## src/rtl/micro_ucr_pkg.sv

```systemverilog
`default_nettype none
// ============================================================================
//  Module      : micro_ucr_pkg
//  Description : Shared widths, scheduler state encoding and the target
//                comparison used by the hash scheduler and the core checkers.
//  Revision    : 1.0 - initial release
// ============================================================================
package micro_ucr_pkg;

    localparam int BYTE      = 8;
    localparam int HASH_W    = 24;
    localparam int BLOQUE_W  = 96;
    localparam int NONCE_W   = 32;
    // One core input word: block header followed by that core's nonce.
    localparam int ENTRADA_W = BLOQUE_W + NONCE_W;

    // Scheduler FSM encoding.
    localparam int              ST_W      = 3;
    localparam logic [ST_W-1:0] S_IDLE    = 3'd0;
    localparam logic [ST_W-1:0] S_LANZA   = 3'd1;
    localparam logic [ST_W-1:0] S_ESPERA  = 3'd2;
    localparam logic [ST_W-1:0] S_EVALUA  = 3'd3;
    localparam logic [ST_W-1:0] S_EXITO   = 3'd4;
    localparam logic [ST_W-1:0] S_AGOTADO = 3'd5;

    // A hash meets the target when both of its two upper bytes are strictly
    // below the difficulty byte (unsigned).
    function automatic logic cumple_target(input logic [HASH_W-1:0] hash,
                                           input logic [BYTE-1:0]   target);
        return (hash[HASH_W-1 -: BYTE] < target) &&
               (hash[HASH_W-BYTE-1 -: BYTE] < target);
    endfunction

endpackage
`default_nettype wire

```

## src/rtl/micro_ucr_target_check.sv

```systemverilog
`default_nettype none
// ============================================================================
//  Module      : micro_ucr_target_check
//  Description : Combinational comparison of N core hashes against the
//                difficulty byte. Reports a per-core hit vector and the
//                index/hash of the lowest-numbered hitting core.
//  Ports       : i_hashes   core i hash in [HASH_W*i +: HASH_W]
//                i_target   difficulty byte
//                o_hit      per-core hit flags
//                o_win_idx  lowest hitting index (0 when no hit)
//                o_win_hash hash of that core (0 when no hit)
//  Revision    : 1.0 - initial release
// ============================================================================
module micro_ucr_target_check
    import micro_ucr_pkg::*;
#(
    parameter int NUM_BLOQUES_PARALELOS = 4,
    parameter int IDX_W                 = 2
) (
    input  logic [HASH_W*NUM_BLOQUES_PARALELOS-1:0] i_hashes,
    input  logic [BYTE-1:0]                         i_target,
    output logic [NUM_BLOQUES_PARALELOS-1:0]        o_hit,
    output logic [IDX_W-1:0]                        o_win_idx,
    output logic [HASH_W-1:0]                       o_win_hash
);

    for (genvar gi = 0; gi < NUM_BLOQUES_PARALELOS; gi++) begin : g_cmp
        assign o_hit[gi] = cumple_target(i_hashes[HASH_W*gi +: HASH_W], i_target);
    end

    // Scan from the top index down so the lowest hitting core is written last
    // and therefore wins.
    always_comb begin
        o_win_idx  = '0;
        o_win_hash = '0;
        for (int i = NUM_BLOQUES_PARALELOS - 1; i >= 0; i--) begin
            if (o_hit[i]) begin
                o_win_idx  = IDX_W'(i);
                o_win_hash = i_hashes[HASH_W*i +: HASH_W];
            end
        end
    end

endmodule
`default_nettype wire

```

## src/rtl/micro_ucr_hash_scheduler.sv

```systemverilog
`default_nettype none
// ============================================================================
//  Module      : micro_ucr_hash_scheduler
//  Description : Responder end of the miner job interface. Latches a job,
//                drives NUM_BLOQUES_PARALELOS lock-step hash cores, strides
//                their nonces each round and reports the first hash that
//                meets the target (terminado_out) or exhaustion (agotado_out).
//  Ports       : clk, reset (sync, active-high)
//                inicio            level job request / abort when low
//                bloque_datos      96-bit block header, byte 0 in [95:88]
//                nonce_iniciales   starting nonce of core i in [32*i +: 32]
//                target            difficulty byte
//                core_start        one-cycle launch pulse to all cores
//                core_entrada      core i word {bloque, nonce_i} in [128*i +: 128]
//                core_listo        per-core done flags
//                core_hash         core i hash in [24*i +: 24]
//                bounty_out        winning hash
//                nonce_out         winning nonce
//                terminado_out     job finished with a hit
//                agotado_out       job finished without a hit
//  Revision    : 1.0 - initial release
// ============================================================================
module micro_ucr_hash_scheduler
    import micro_ucr_pkg::*;
#(
    parameter int NUM_BLOQUES_PARALELOS = 4,
    parameter int MAX_RONDAS            = 1024
) (
    input  logic                                       clk,
    input  logic                                       reset,
    input  logic                                       inicio,
    input  logic [BLOQUE_W-1:0]                        bloque_datos,
    input  logic [NONCE_W*NUM_BLOQUES_PARALELOS-1:0]   nonce_iniciales,
    input  logic [BYTE-1:0]                            target,
    output logic                                       core_start,
    output logic [ENTRADA_W*NUM_BLOQUES_PARALELOS-1:0] core_entrada,
    input  logic [NUM_BLOQUES_PARALELOS-1:0]           core_listo,
    input  logic [HASH_W*NUM_BLOQUES_PARALELOS-1:0]    core_hash,
    output logic [HASH_W-1:0]                          bounty_out,
    output logic [NONCE_W-1:0]                         nonce_out,
    output logic                                       terminado_out,
    output logic                                       agotado_out
);

    localparam int                   c_n       = NUM_BLOQUES_PARALELOS;
    localparam int                   c_idx_w   = (c_n > 1) ? $clog2(c_n) : 1;
    localparam int                   c_ronda_w = $clog2(MAX_RONDAS + 1);
    localparam logic [NONCE_W:0]     c_paso    = (NONCE_W+1)'(c_n);
    localparam logic [c_ronda_w-1:0] c_ultima  = c_ronda_w'(MAX_RONDAS - 1);

    logic [ST_W-1:0]      r_estado;
    logic [BLOQUE_W-1:0]  r_bloque;
    logic [BYTE-1:0]      r_target;
    logic [NONCE_W-1:0]   r_nonce [c_n];
    logic [c_ronda_w-1:0] r_ronda;
    logic                 r_core_start;
    logic [HASH_W-1:0]    r_bounty;
    logic [NONCE_W-1:0]   r_nonce_out;
    logic                 r_terminado;
    logic                 r_agotado;

    logic [c_n-1:0]       w_hit;
    logic [c_idx_w-1:0]   w_win_idx;
    logic [HASH_W-1:0]    w_win_hash;
    logic [NONCE_W:0]     w_suma [c_n];
    logic [c_n-1:0]       w_acarreo;

    micro_ucr_target_check #(
        .NUM_BLOQUES_PARALELOS (c_n),
        .IDX_W                 (c_idx_w)
    ) u_target_check (
        .i_hashes   (core_hash),
        .i_target   (r_target),
        .o_hit      (w_hit),
        .o_win_idx  (w_win_idx),
        .o_win_hash (w_win_hash)
    );

    // Next-round nonce per core; the extra bit flags a 32-bit wrap so the
    // wrapped value is never launched.
    for (genvar gi = 0; gi < c_n; gi++) begin : g_nonce
        assign w_suma[gi]    = {1'b0, r_nonce[gi]} + c_paso;
        assign w_acarreo[gi] = w_suma[gi][NONCE_W];
        assign core_entrada[ENTRADA_W*gi +: ENTRADA_W] = {r_bloque, r_nonce[gi]};
    end

    always_ff @(posedge clk) begin
        if (reset) begin
            r_estado     <= S_IDLE;
            r_bloque     <= '0;
            r_target     <= '0;
            r_ronda      <= '0;
            r_core_start <= 1'b0;
            r_bounty     <= '0;
            r_nonce_out  <= '0;
            r_terminado  <= 1'b0;
            r_agotado    <= 1'b0;
            for (int i = 0; i < c_n; i++) begin
                r_nonce[i] <= '0;
            end
        end else begin
            r_core_start <= 1'b0;
            case (r_estado)
                S_IDLE: begin
                    if (inicio) begin
                        r_bloque <= bloque_datos;
                        r_target <= target;
                        r_ronda  <= '0;
                        for (int i = 0; i < c_n; i++) begin
                            r_nonce[i] <= nonce_iniciales[NONCE_W*i +: NONCE_W];
                        end
                        r_estado <= S_LANZA;
                    end
                end

                S_LANZA: begin
                    if (!inicio) begin
                        r_estado <= S_IDLE;
                    end else begin
                        r_core_start <= 1'b1;
                        r_estado     <= S_ESPERA;
                    end
                end

                // core_listo still shows the previous round while the start
                // pulse is out, so it is only trusted once the pulse is gone.
                S_ESPERA: begin
                    if (!inicio) begin
                        r_estado <= S_IDLE;
                    end else if (!r_core_start && (&core_listo)) begin
                        r_estado <= S_EVALUA;
                    end
                end

                S_EVALUA: begin
                    if (!inicio) begin
                        r_estado <= S_IDLE;
                    end else if (|w_hit) begin
                        r_bounty    <= w_win_hash;
                        r_nonce_out <= r_nonce[w_win_idx];
                        r_terminado <= 1'b1;
                        r_estado    <= S_EXITO;
                    end else if ((r_ronda == c_ultima) || (|w_acarreo)) begin
                        // This round was the last allowed one, or the next
                        // stride would wrap a nonce.
                        r_agotado <= 1'b1;
                        r_estado  <= S_AGOTADO;
                    end else begin
                        for (int i = 0; i < c_n; i++) begin
                            r_nonce[i] <= w_suma[i][NONCE_W-1:0];
                        end
                        r_ronda  <= r_ronda + c_ronda_w'(1);
                        r_estado <= S_LANZA;
                    end
                end

                S_EXITO, S_AGOTADO: begin
                    if (!inicio) begin
                        r_bounty    <= '0;
                        r_nonce_out <= '0;
                        r_terminado <= 1'b0;
                        r_agotado   <= 1'b0;
                        r_estado    <= S_IDLE;
                    end
                end

                default: r_estado <= S_IDLE;
            endcase
        end
    end

    assign core_start    = r_core_start;
    assign bounty_out    = r_bounty;
    assign nonce_out     = r_nonce_out;
    assign terminado_out = r_terminado;
    assign agotado_out   = r_agotado;

endmodule
`default_nettype wire
```

## config.mk

```make
export PLATFORM = asap7
export DESIGN_NAME = micro_ucr_hash_scheduler
export DESIGN_NICKNAME = d
export VERILOG_FILES = /design/src/rtl/micro_ucr_pkg.sv /design/src/rtl/micro_ucr_target_check.sv /design/src/rtl/micro_ucr_hash_scheduler.sv
export SDC_FILE = /design/constraint.sdc
export NUM_CORES = 1
export LEC_CHECK = 0
export BUFFER_PORTS_ARGS = -buffer_cell BUFx4_ASAP7_75t_R
export CORE_AREA = 2 2 28.9 29.1
export CORNER = BC
export DETAILED_ROUTE_END_ITERATION = 8
export DIE_AREA = 0 0 30.9 31.1
export PLACE_DENSITY = 0.65
export RECOVER_POWER = 50
export SYNTH_ARGS = -nofsm -noshare
export SYNTH_HDL_FRONTEND = slang
export SYNTH_SLANG_ARGS = --single-unit
```

## constraint.sdc

```tcl
# times in ps, capacitances in fF
create_clock -name clk -period 465 [get_ports clk]
set_clock_uncertainty 20 [all_clocks]
set_input_delay 0 -clock clk [delete_from_list [all_inputs] [get_ports clk]]
set_output_delay 0 -clock clk [all_outputs]
set_load 2 [all_outputs]
```

==> metrics, run 1 <==
dominant cell type by area after synthesis=DFFHQNx1; CTS Buf Count=19; count of pins over their slew limit=0; Site Rows=99; post-synth top area share=33.1%; drt total wl=approximately 12 mm; Slew headroom=40.0%; global-route wire length before repair=15.8 mm; gr ovfl total=0; syn_area_per_cell=0.116 sq um; FFs w/ async S/R, synth=0%; most common cell after layout, fill and taps aside=BUFx2; flop-to-flop setup slack=15 ps; htree depth=1; arrival time worst endpoint=roughly 490 ps; critical path, cell by cell=XOR2x2 -> AND5x1 -> OA21x2 -> NOR3x1 -> OR4x1 -> AND2x2 -> BUFx3 -> AND3x1 -> BUFx2 -> BUFx2 -> OA21x2 -> BUFx2; worst r2r dst=bounty_out[2]; Buf/Inv on CP=4; failing checks=negative hold slack; critical path class=reg -> reg; HP Start=core_hash[79]; Hold Vio Cnt, Final=60; routed wl M3=roughly 5.6 mm; PwrDens=7720 mW/mm^2; post-synth design cell area=roughly 270 sq um; worst slew pin tran=192 ps; Final period util=96.7%; port buffer count=between 900 and 1000; Hold Slack=-15.8 ps; largest net degree at the start of global routing=~130; Worst Setup End Kind=flop; clock slew at reported path FFs=around 14 ps; vias=31800; Synth Warn #=1; max-cap violations=0; TritonCTS Sinks=305; placed inst area=between 300 and 400 sq um; post-layout minimum cycle time=450 ps; All-Layer GR Usage=roughly an eighth; status=finished, violations left; Antenna Nets Post-Route=0; flops & latches, synth=305; syn_nets=~2600; post-route cell area=roughly 450 sq um; Clock Tree Root=BUFx8; M4 WL=about 2.0 mm; Via density=approximately 7.1; most frequent cell on the critical path=BUFx2; Required @ worst endpoint=510 ps; placer congestion estimate=around 0.61; Synth Flop Type=DFFHQNx1; Die X=30.9 microns; Crit. path cell count=12; Max Freq=2220 MHz; R2R cell count=12; HP Class=in -> reg; vias in the first global route=between 20000 and 30000; CTS tree=done; Worst path top cell family by delay=simple AND/OR/NAND/NOR gates; sequential-to-total area share from yosys stat=about 33%; Ports=between 900 and 1000; Nets=4533; Distinct cells, synth=between 40 and 50; worst setup path end=bounty_out[2]; synth-to-layout area growth=66.6%; RSZ-0062 raised after global routing=no; ANT cells=0; drt pass-1 iters=6; # setup viols final=0; clock latency at the later pin of the worst-skew pair=between 70 and 80 ps; Crit-path slowest cell=DFFHQNx1; Post-route DRC=0; Peak VDD IR=approximately 4500 uV; Final HPWL DP=8.59 mm; initial core utilization=37.5%; share of layout cells above drive strength 1=66.6%; Reg2Reg Launch Point=r_target[5]; Critical Path Source Type=flop; Synth area leaders=DFFHQNx1 (33%), BUFx2 (11%), OA211x2 (6.9%); commonest cells after routing, fill and taps aside=BUFx2 (1368), BUFx4 (905), INVx1 (342), DFFHQNx1 (305), AO21x1 (203); Leak=303 nW; utilization after layout=between 60% and 70%; Die Ht=31.1 microns; Critical Path Start=r_target[5]; die area=961 sq um; Syn Inst Count=about 2300; critical path's largest stage delay=between 80 and 90 ps; drt wl/cell=~2.7 microns; crit-path max FO=49; setup TNS=0 ps; DR iter-0 viols=832; routed length on M2=3.80 mm; CORE AREA=717 sq um; post-CTS setup buffer count=0; Max Root-Sink Buffers=3
==> synthesized netlist by cell type (all sizes together), types with 2 or more instances <==
cell    number
DFFHQN     305
AO221       75
AO32        86
AO211        5
AO21       203
AND5         7
OR5         11
AOI22        5
BUF        441
OA21        61
AND4        13
OA211      159
XOR2        25
XNOR2        4
AO22        17
INV        342
OR4         34
OA22        43
OR2        126
OA222        2
NAND2       61
OAI21       39
OAI22        2
AND2        25
OR3         51
NOR3        26
AOI21        9
AND3        48
NOR2        74
AOI211       3
AO222        7
==> worst min-delay path by stage <==
stage / to / slack, ps / cells after the start
after floorplan: r_nonce[1][31] / -16 / 1
after global placement: r_nonce[1][31] / 4 / 2
after detailed placement: r_nonce[1][31] / 4 / 2
after CTS: r_bloque[81] / -56 / 3
after global routing: bounty_out[7] / -19 / 6
final: bounty_out[7] / -16 / 6
==> repair_timing <==
item                      CTS  global route
gates resized for setup     0             0
hold endpoints to repair  298           256
hold buffers              622           745
==> through the flow <==
| step | setup WS [ps] | std cells | power [mW] |
|---|---|---|---|
| after CTS | 32.7 | 3713 | 3.28 |
| after floorplan | 130 | 2311 | 1.87 |
| after global routing | 6.48 | 4459 | 3.54 |
| final | 15.3 | 4459 | 3.46 |
| after detailed placement | 46.6 | 3057 | 2.27 |
| after global placement | 57.0 | 3057 | 2.26 |
==> layer usage <==
metal	share of wire, %	GRT usage (%)
M2	31	26.7
M3	45	24.0
M4	16	8.21
M5	7.1	5.60
M6	0	0
M7	0	0
==> layout make-up <==
type / instances / area, sq um
clock buffers: 30 / 8.12
clock inverters: 4 / 0.714
fillers: 3246 / 269
inverters: 342 / 15.0
multi-input cells: 1223 / 132
flip-flops and latches: 305 / 88.9
well taps: 248 / 7.23
repair buffers: 2307 / 196
==> where the power goes <==
part	switching (mW)	internal, mW
logic	0.577	0.810
registers	0.0724	1.10
clock network	0.400	0.501
==> worst reg2reg max path, stage delays in order, from the launching register on <==
cell      delay (ps)
DFFHQNx1          85
XOR2x2            46
AND5x1            29
OA21x2            20
NOR3x1            19
OR4x1             39
AND2x2            24
BUFx3             39
AND3x1            69
BUFx2             15
BUFx2             13
OA21x2            16
BUFx2             14
==> cells by family after synthesis <==
group,after synthesis,share of synthesized area (%)
DFF,305,33.1
buffers and inverters,783,17.9
and+or+nand+nor,476,16.7
AOI/OAI and AO/OA,718,30.6
xor gates and xnor gates,29,1.74
==> state kept, by name, indices dropped and copies added, names as in the netlist <==
name / cells
r_target: 8
r_ronda: 11
core_start: 1
agotado_out: 1
terminado_out: 1
r_bloque: 96
r_estado: 3
r_nonce: 128
nonce_out: 32
bounty_out: 24
No activity file was read; power rests on OpenSTA's default activity.
==> run 2: changes to the inputs <==
==> constraint.sdc (replaced) <==
# times in ps, capacitances in fF
create_clock -name clk -period 450 [get_ports clk]
set_clock_uncertainty 20 [all_clocks]
set_input_delay 0 -clock clk [delete_from_list [all_inputs] [get_ports clk]]
set_output_delay 0 -clock clk [all_outputs]
set_load 2 [all_outputs]
==> run 2 against run 1 <==
  * The flow still finishes with violations (negative hold slack)
  * Routed wire length grew 0.29%
  * Combinational power rose by 4%
  * Critical path depth up 2
  * Total power down 0.49%
==> metrics, run 2 (same netlist as run 1, synthesis figures left out) <==
most frequent cell on the critical path=BUFx2; routed wl M3=5.54 mm (-0.32%); HP Class=in -> reg; count of pins over their slew limit=0 (unchanged); Final period util=97.4% (+0.71 points); vias=31700 (-0.47%); failing checks=negative hold slack; status=finished, violations left; Final HPWL DP=8.69 mm (+1.1%); DR iter-0 viols=608 (-27%); Hold Vio Cnt, Final=38 (-37%); RSZ-0062 raised after global routing=no; Design Power=3.44 mW (-0.49%); synth-to-layout area growth=65.9%; clock slew at reported path FFs=14 ps (about the same); arrival time worst endpoint=481 ps (-14 ps); die area=961 sq um (unchanged); TritonCTS Sinks=305 (unchanged); critical path's largest stage delay=70 ps (-15 ps); Largest register FFs=128 (unchanged); Via density=7.11 (-0.36%); Worst path top cell family by delay=simple AND/OR/NAND/NOR gates; share of layout cells above drive strength 1=66.6% (about the same); Critical Path Source Type=flop; cts hold-fix bufs=621 (-0.16%); global-route wire length before repair=15.9 mm (+0.94%); most common cell after layout, fill and taps aside=BUFx2; post-layout minimum cycle time=438 ps (-11.3 ps); htree depth=1 (unchanged); worst slew pin tran=219 ps (+26.6 ps); Site Rows=99 (unchanged); Crit-path slowest cell=DFFHQNx1; fin worst setup slack=11.6 ps (-3.68 ps); CTS Buf Count=19 (unchanged); critical path class=reg -> reg; commonest cells after routing, fill and taps aside=BUFx2 (1370), BUFx4 (905), INVx1 (341), DFFHQNx1 (305), AO21x1 (203); drt pass-1 iters=5 (-1); All-Layer GR Usage=13.2% (+0.11 points); port buffer count=905 (unchanged); Slew headroom=31.7% (-8.3 points); Leak=301 nW (-0.63%); PwrDens=7710 mW/mm^2 (about the same); Hold Slack=-19.9 ps (-4.05 ps); setup TNS=0 ps (unchanged); placed inst area=340 sq um (about the same); Peak VDD IR=5420 uV (+22%); placed instance count=3059 (+0.065%); CTS tree=done; fin cells=4454 (-0.11%); post-cts resize count=0 (unchanged); post-CTS setup buffer count=0 (unchanged); # setup viols final=0 (unchanged); Nets=4532 (-0.022%); Antenna Nets Post-Route=0 (unchanged); initial core utilization=37.5% (unchanged); gr ovfl total=0 (unchanged); drt wl/cell=2.75 microns (+0.41%); Worst Setup End Kind=flop; largest net degree at the start of global routing=122 (-3.2%); placer congestion estimate=0.610 (-0.55%); Buf/Inv on CP=6 (+2); CORE AREA=717 sq um (unchanged); ANT cells=0 (unchanged); Die Ht=31.1 microns (unchanged); routed length on M2=3.72 mm (-2.2%); crit-path max FO=26 (-47%); Die X=30.9 microns (unchanged); max-cap violations=0 (unchanged); M4 WL=2.16 mm (+8.0%); drt total wl=12.3 mm (+0.29%); Max Freq=2280 MHz (+2.6%); vias in the first global route=25300 (+0.65%); Biggest register=r_nonce; Required @ worst endpoint=492 ps (-17 ps); utilization after layout=62.2% (-0.25 points); post-route cell area=446 sq um (-0.40%); Clock Tree Root=BUFx8; critical path, cell by cell=BUFx3 -> XOR2x2 -> AND4x1 -> OR4x1 -> AO211x2 -> BUFx3 -> NAND2x1 -> AO221x1 -> BUFx2 -> AND3x1 -> BUFx2 -> BUFx2 -> OA21x2 -> BUFx2; clock latency at the later pin of the worst-skew pair=72 ps (about the same); Ports=906 (unchanged); dpl ws=66.1 ps (+19.6 ps); Post-route DRC=0 (unchanged); Max Root-Sink Buffers=3 (unchanged)
[run 2: changes by cell type in the layout (fill, tap and decap cells not counted), moves of 2 or more]
cell and delta:
BUFx12 -4, BUFx2 +2, BUFx24 -2, BUFx4f -2
BUFx6f +2
[run 2: path summary, 6_finish.rpt]
| path | from | to | slack [ps] | cells after the start |
|---|---|---|---|---|
| hold / removal | core_hash[79] | bounty_out[7] | -20 | 6 |
| hold reg to reg | r_ronda[10] | r_ronda[10] | 21 | 2 |
| setup / recovery | r_target[7] | bounty_out[20] | 12 | 14 |
| setup reg to reg | r_target[7] | bounty_out[20] | 12 | 14 |
[run 2: where the power goes]
part | internal, mW | switching [mW]
Sequential | 1.14 | 0.0732
Clock | 0.398 | 0.392
Combinational | 0.843 | 0.600
Total | 2.38 | 1.07
[run 2: worst register-to-register path, stage delays in order, from the launching register on]
cell and delay (ps):
DFFHQNx1 70, BUFx3 33, XOR2x2 24, AND4x1 12, OR4x1 28, AO211x2 24, BUFx3 29, NAND2x1 67
AO221x1 37, BUFx2 14, AND3x1 18, BUFx2 14, BUFx2 12, OA21x2 15, BUFx2 13
[run 2: layout make-up]
type | count | area [sq um]
Inverter | 342 | 15.0
Timing Repair Buffer | 2306 | 196
Tap cell | 248 | 7.23
Sequential cell | 305 | 88.9
Multi-Input combinational cell | 1223 | 132
Fill cell | 3190 | 271
Clock inverter | 4 | 0.612
Clock buffer | 26 | 6.37
[run 2: layer usage]
| metal | track usage [%] | part of all wire (%) |
|---|---|---|
| M7 | 0 | 0 |
| M3 | 24.1 | 45 |
| M4 | 8.23 | 18 |
| M5 | 5.73 | 6.8 |
| M2 | 27.0 | 30 |
| M6 | 0 | 0.041 |
==> run 3: changes to the inputs <==
--- a/config.mk
+++ b/config.mk
@@ -6,11 +6,10 @@
 export NUM_CORES = 1
 export LEC_CHECK = 0
 export BUFFER_PORTS_ARGS = -buffer_cell BUFx4_ASAP7_75t_R
-export CORE_AREA = 2 2 28.9 29.1
+export CORE_AREA = 2 2 29 29.2
 export CORNER = BC
 export DETAILED_ROUTE_END_ITERATION = 8
-export DIE_AREA = 0 0 30.9 31.1
-export PLACE_DENSITY = 0.65
+export DIE_AREA = 0 0 31 31.2
 export RECOVER_POWER = 50
 export SYNTH_ARGS = -nofsm -noshare
 export SYNTH_HDL_FRONTEND = slang
==> run 3 against run 2 <==
  * The flow finishes with violations (negative hold slack, negative setup slack)
  * Register-to-register slack worse by 33 ps
  * Routed wire length fell by 1.1%
  * Total power grew 2.1%
  * Cell area up 0.39%
  * Hold slack gained 4.5 ps
  * Sequential share of layout area is 0.065 points lower
  * Worst setup slack got worse by 33 ps
  * Clock power increased by 11%
  * Critical path type unchanged
  * Largest power group unchanged
==> metrics, run 3 (same netlist as run 1, synthesis figures left out) <==
drt pass-1 iters=7 (+2); Hold Vio Cnt, Final=53 (+39%); initial core utilization=37.0% (-0.52 points); HP Class=in -> reg; Leak=303 nW (+0.56%); post-layout minimum cycle time=471 ps (+33.0 ps); Via density=7.01 (-1.3%); Seq pwr share=34.4% (-0.7 points); DR iter-0 viols=666 (+9.5%); Hold Slack=-15.4 ps (+4.52 ps); CORE AREA=728 sq um (+1.4%); Antenna Nets Post-Route=0 (unchanged); status=finished, violations left; Max Root-Sink Buffers=3 (unchanged); drt wl/cell=2.71 microns (-1.5%); gr ovfl total=0 (unchanged); Site Rows=100 (+1.0%); htree depth=1 (unchanged); max-cap violations=0 (unchanged); Final HPWL DP=8.77 mm (+0.91%); Critical Path Source Type=flop; All-Layer GR Usage=13.1% (-0.017 points); global-route wire length before repair=15.9 mm (-0.13%); Worst Setup End Kind=flop; PwrDens=7840 mW/mm^2 (+1.7%); CTS Buf Count=19 (unchanged); Clock Tree Root=BUFx8; vias=31300 (-0.96%); Nets=4542 (+0.22%); fin worst setup slack=-21.4 ps (-33.0 ps); Slew headroom=33.5% (+1.7 points); Logic pwr share=40.7% (-1.2 points); worst slew pin tran=213 ps (-5.58 ps); drt total wl=12.1 mm (-1.1%); critical path class=reg -> reg; Die X=31 microns (+0.32%); Max Freq=2120 MHz (-7.0%); Required @ worst endpoint=492 ps (about the same); Die Ht=31.2 microns (+0.32%); most common cell after layout, fill and taps aside=BUFx2; vias in the first global route=25100 (-0.85%); cell internal pwr=2.43 mW (+2.1%); CTS tree=done; Final period util=105% (+7.3 points); placer congestion estimate=0.610 (about the same); Post-route DRC=0 (unchanged); # setup viols final=20 (+20); P_sw=1.09 mW (+2.0%); clock power share=24.8% (+1.8 points); largest net degree at the start of global routing=82 (-33%); ANT cells=0 (unchanged); synth-to-layout area growth=66.6%; share of layout cells above drive strength 1=66.8% (+0.18 points); port buffer count=905 (unchanged); arrival time worst endpoint=514 ps (+33 ps); post-CTS setup buffer count=0 (unchanged); commonest cells after routing, fill and taps aside=BUFx2 (1372), BUFx4 (905), INVx1 (342), DFFHQNx1 (301), AO21x1 (203); Sw Share=30.9% (-0.033 points); TritonCTS Sinks=305 (unchanged); clock latency at the later pin of the worst-skew pair=74 ps (+2 ps); Ports=906 (unchanged); clock slew at reported path FFs=15 ps (about the same); die area=967 sq um (+0.65%); failing checks=negative hold slack, negative setup slack; Design Power=3.51 mW (+2.1%); Peak VDD IR=5530 uV (+1.9%); Largest register FFs=128 (unchanged); crit-path max FO=55 (+110%); count of pins over their slew limit=0 (unchanged); Biggest register=r_nonce
[run 3: cell types whose count changed in the layout (fill, tap and decap cells not counted), moves of 2 or more]
cell and change:
BUFx2 +2, BUFx24 +2, BUFx3 +6, DFFHQNx1 -4, DFFHQNx2 +4, INVx3 +4, INVx6 +2
[run 3: path summary, 6_finish.rpt]
| kind | slack (ps) | start | end | depth (start not counted) |
|---|---|---|---|---|
| max reg2reg | -21 | r_nonce[0][2] | r_nonce[3][5] | 11 |
| min reg2reg | 22 | r_ronda[10] | r_ronda[10] | 2 |
| min | -15 | core_hash[17] | bounty_out[17] | 6 |
| max | -21 | r_nonce[0][2] | r_nonce[3][5] | 11 |
[run 3: critical path, cell delays in order (launching register included)]
cell      delay [ps]
DFFHQNx1          54
OR3x2             39
OR4x2             44
OR5x1             53
OA222x2           34
AND2x4            18
AND3x2            34
BUFx6f            29
AO32x1            44
BUFx2             15
AO21x1            15
BUFx2             13
[run 3: metrics by stage]
stage          TNS [ps]  std cells  cell area [sq um]  worst slack [ps]  util (%)
2_1_floorplan         0       2311                269               115         -
3_3_place_gp          0       3066                340              37.8      46.7
3_5_place_dp          0       3066                340              34.9      46.7
4_1_cts               0       3723                394              17.2      54.1
5_1_grt           -49.4       4471                448             -7.82      61.6
6_report           -211       4471                448             -21.4      61.6
[run 3: cell type report]
class	instances	area [sq um]
Clock inverter	11	1.27
Timing Repair Buffer	2316	197
Tap cell	251	7.32
Sequential cell	305	89.0
Multi-Input combinational cell	1223	132
Inverter	342	15.0
Fill cell	3542	279
Clock buffer	23	6.84
[run 3: power by group through the flow]
| stage | registers (mW) | clock network, mW | logic [mW] |
|---|---|---|---|
| after floorplan | 1.22 | 0 | 0.712 |
| after global placement | 1.24 | 0 | 1.11 |
| after detailed placement | 1.24 | 0 | 1.11 |
| after CTS | 1.21 | 0.877 | 1.26 |
| after global routing | 1.21 | 0.905 | 1.48 |
| final | 1.21 | 0.873 | 1.43 |
[run 3: what timing repair did]
item / 4_1_cts / 5_1_grt
setup endpoints to repair: 0 / 22
gates resized for setup: 0 / 4
hold endpoints to repair: 291 / 259
hold buffers: 623 / 748
[run 3: metal layers]
layer	GRT usage, %	wire length (microns)
M4	7.85	1980
M6	0	0
M7	0	0
M5	4.88	820
M3	24.0	5380
M2	28.2	3940
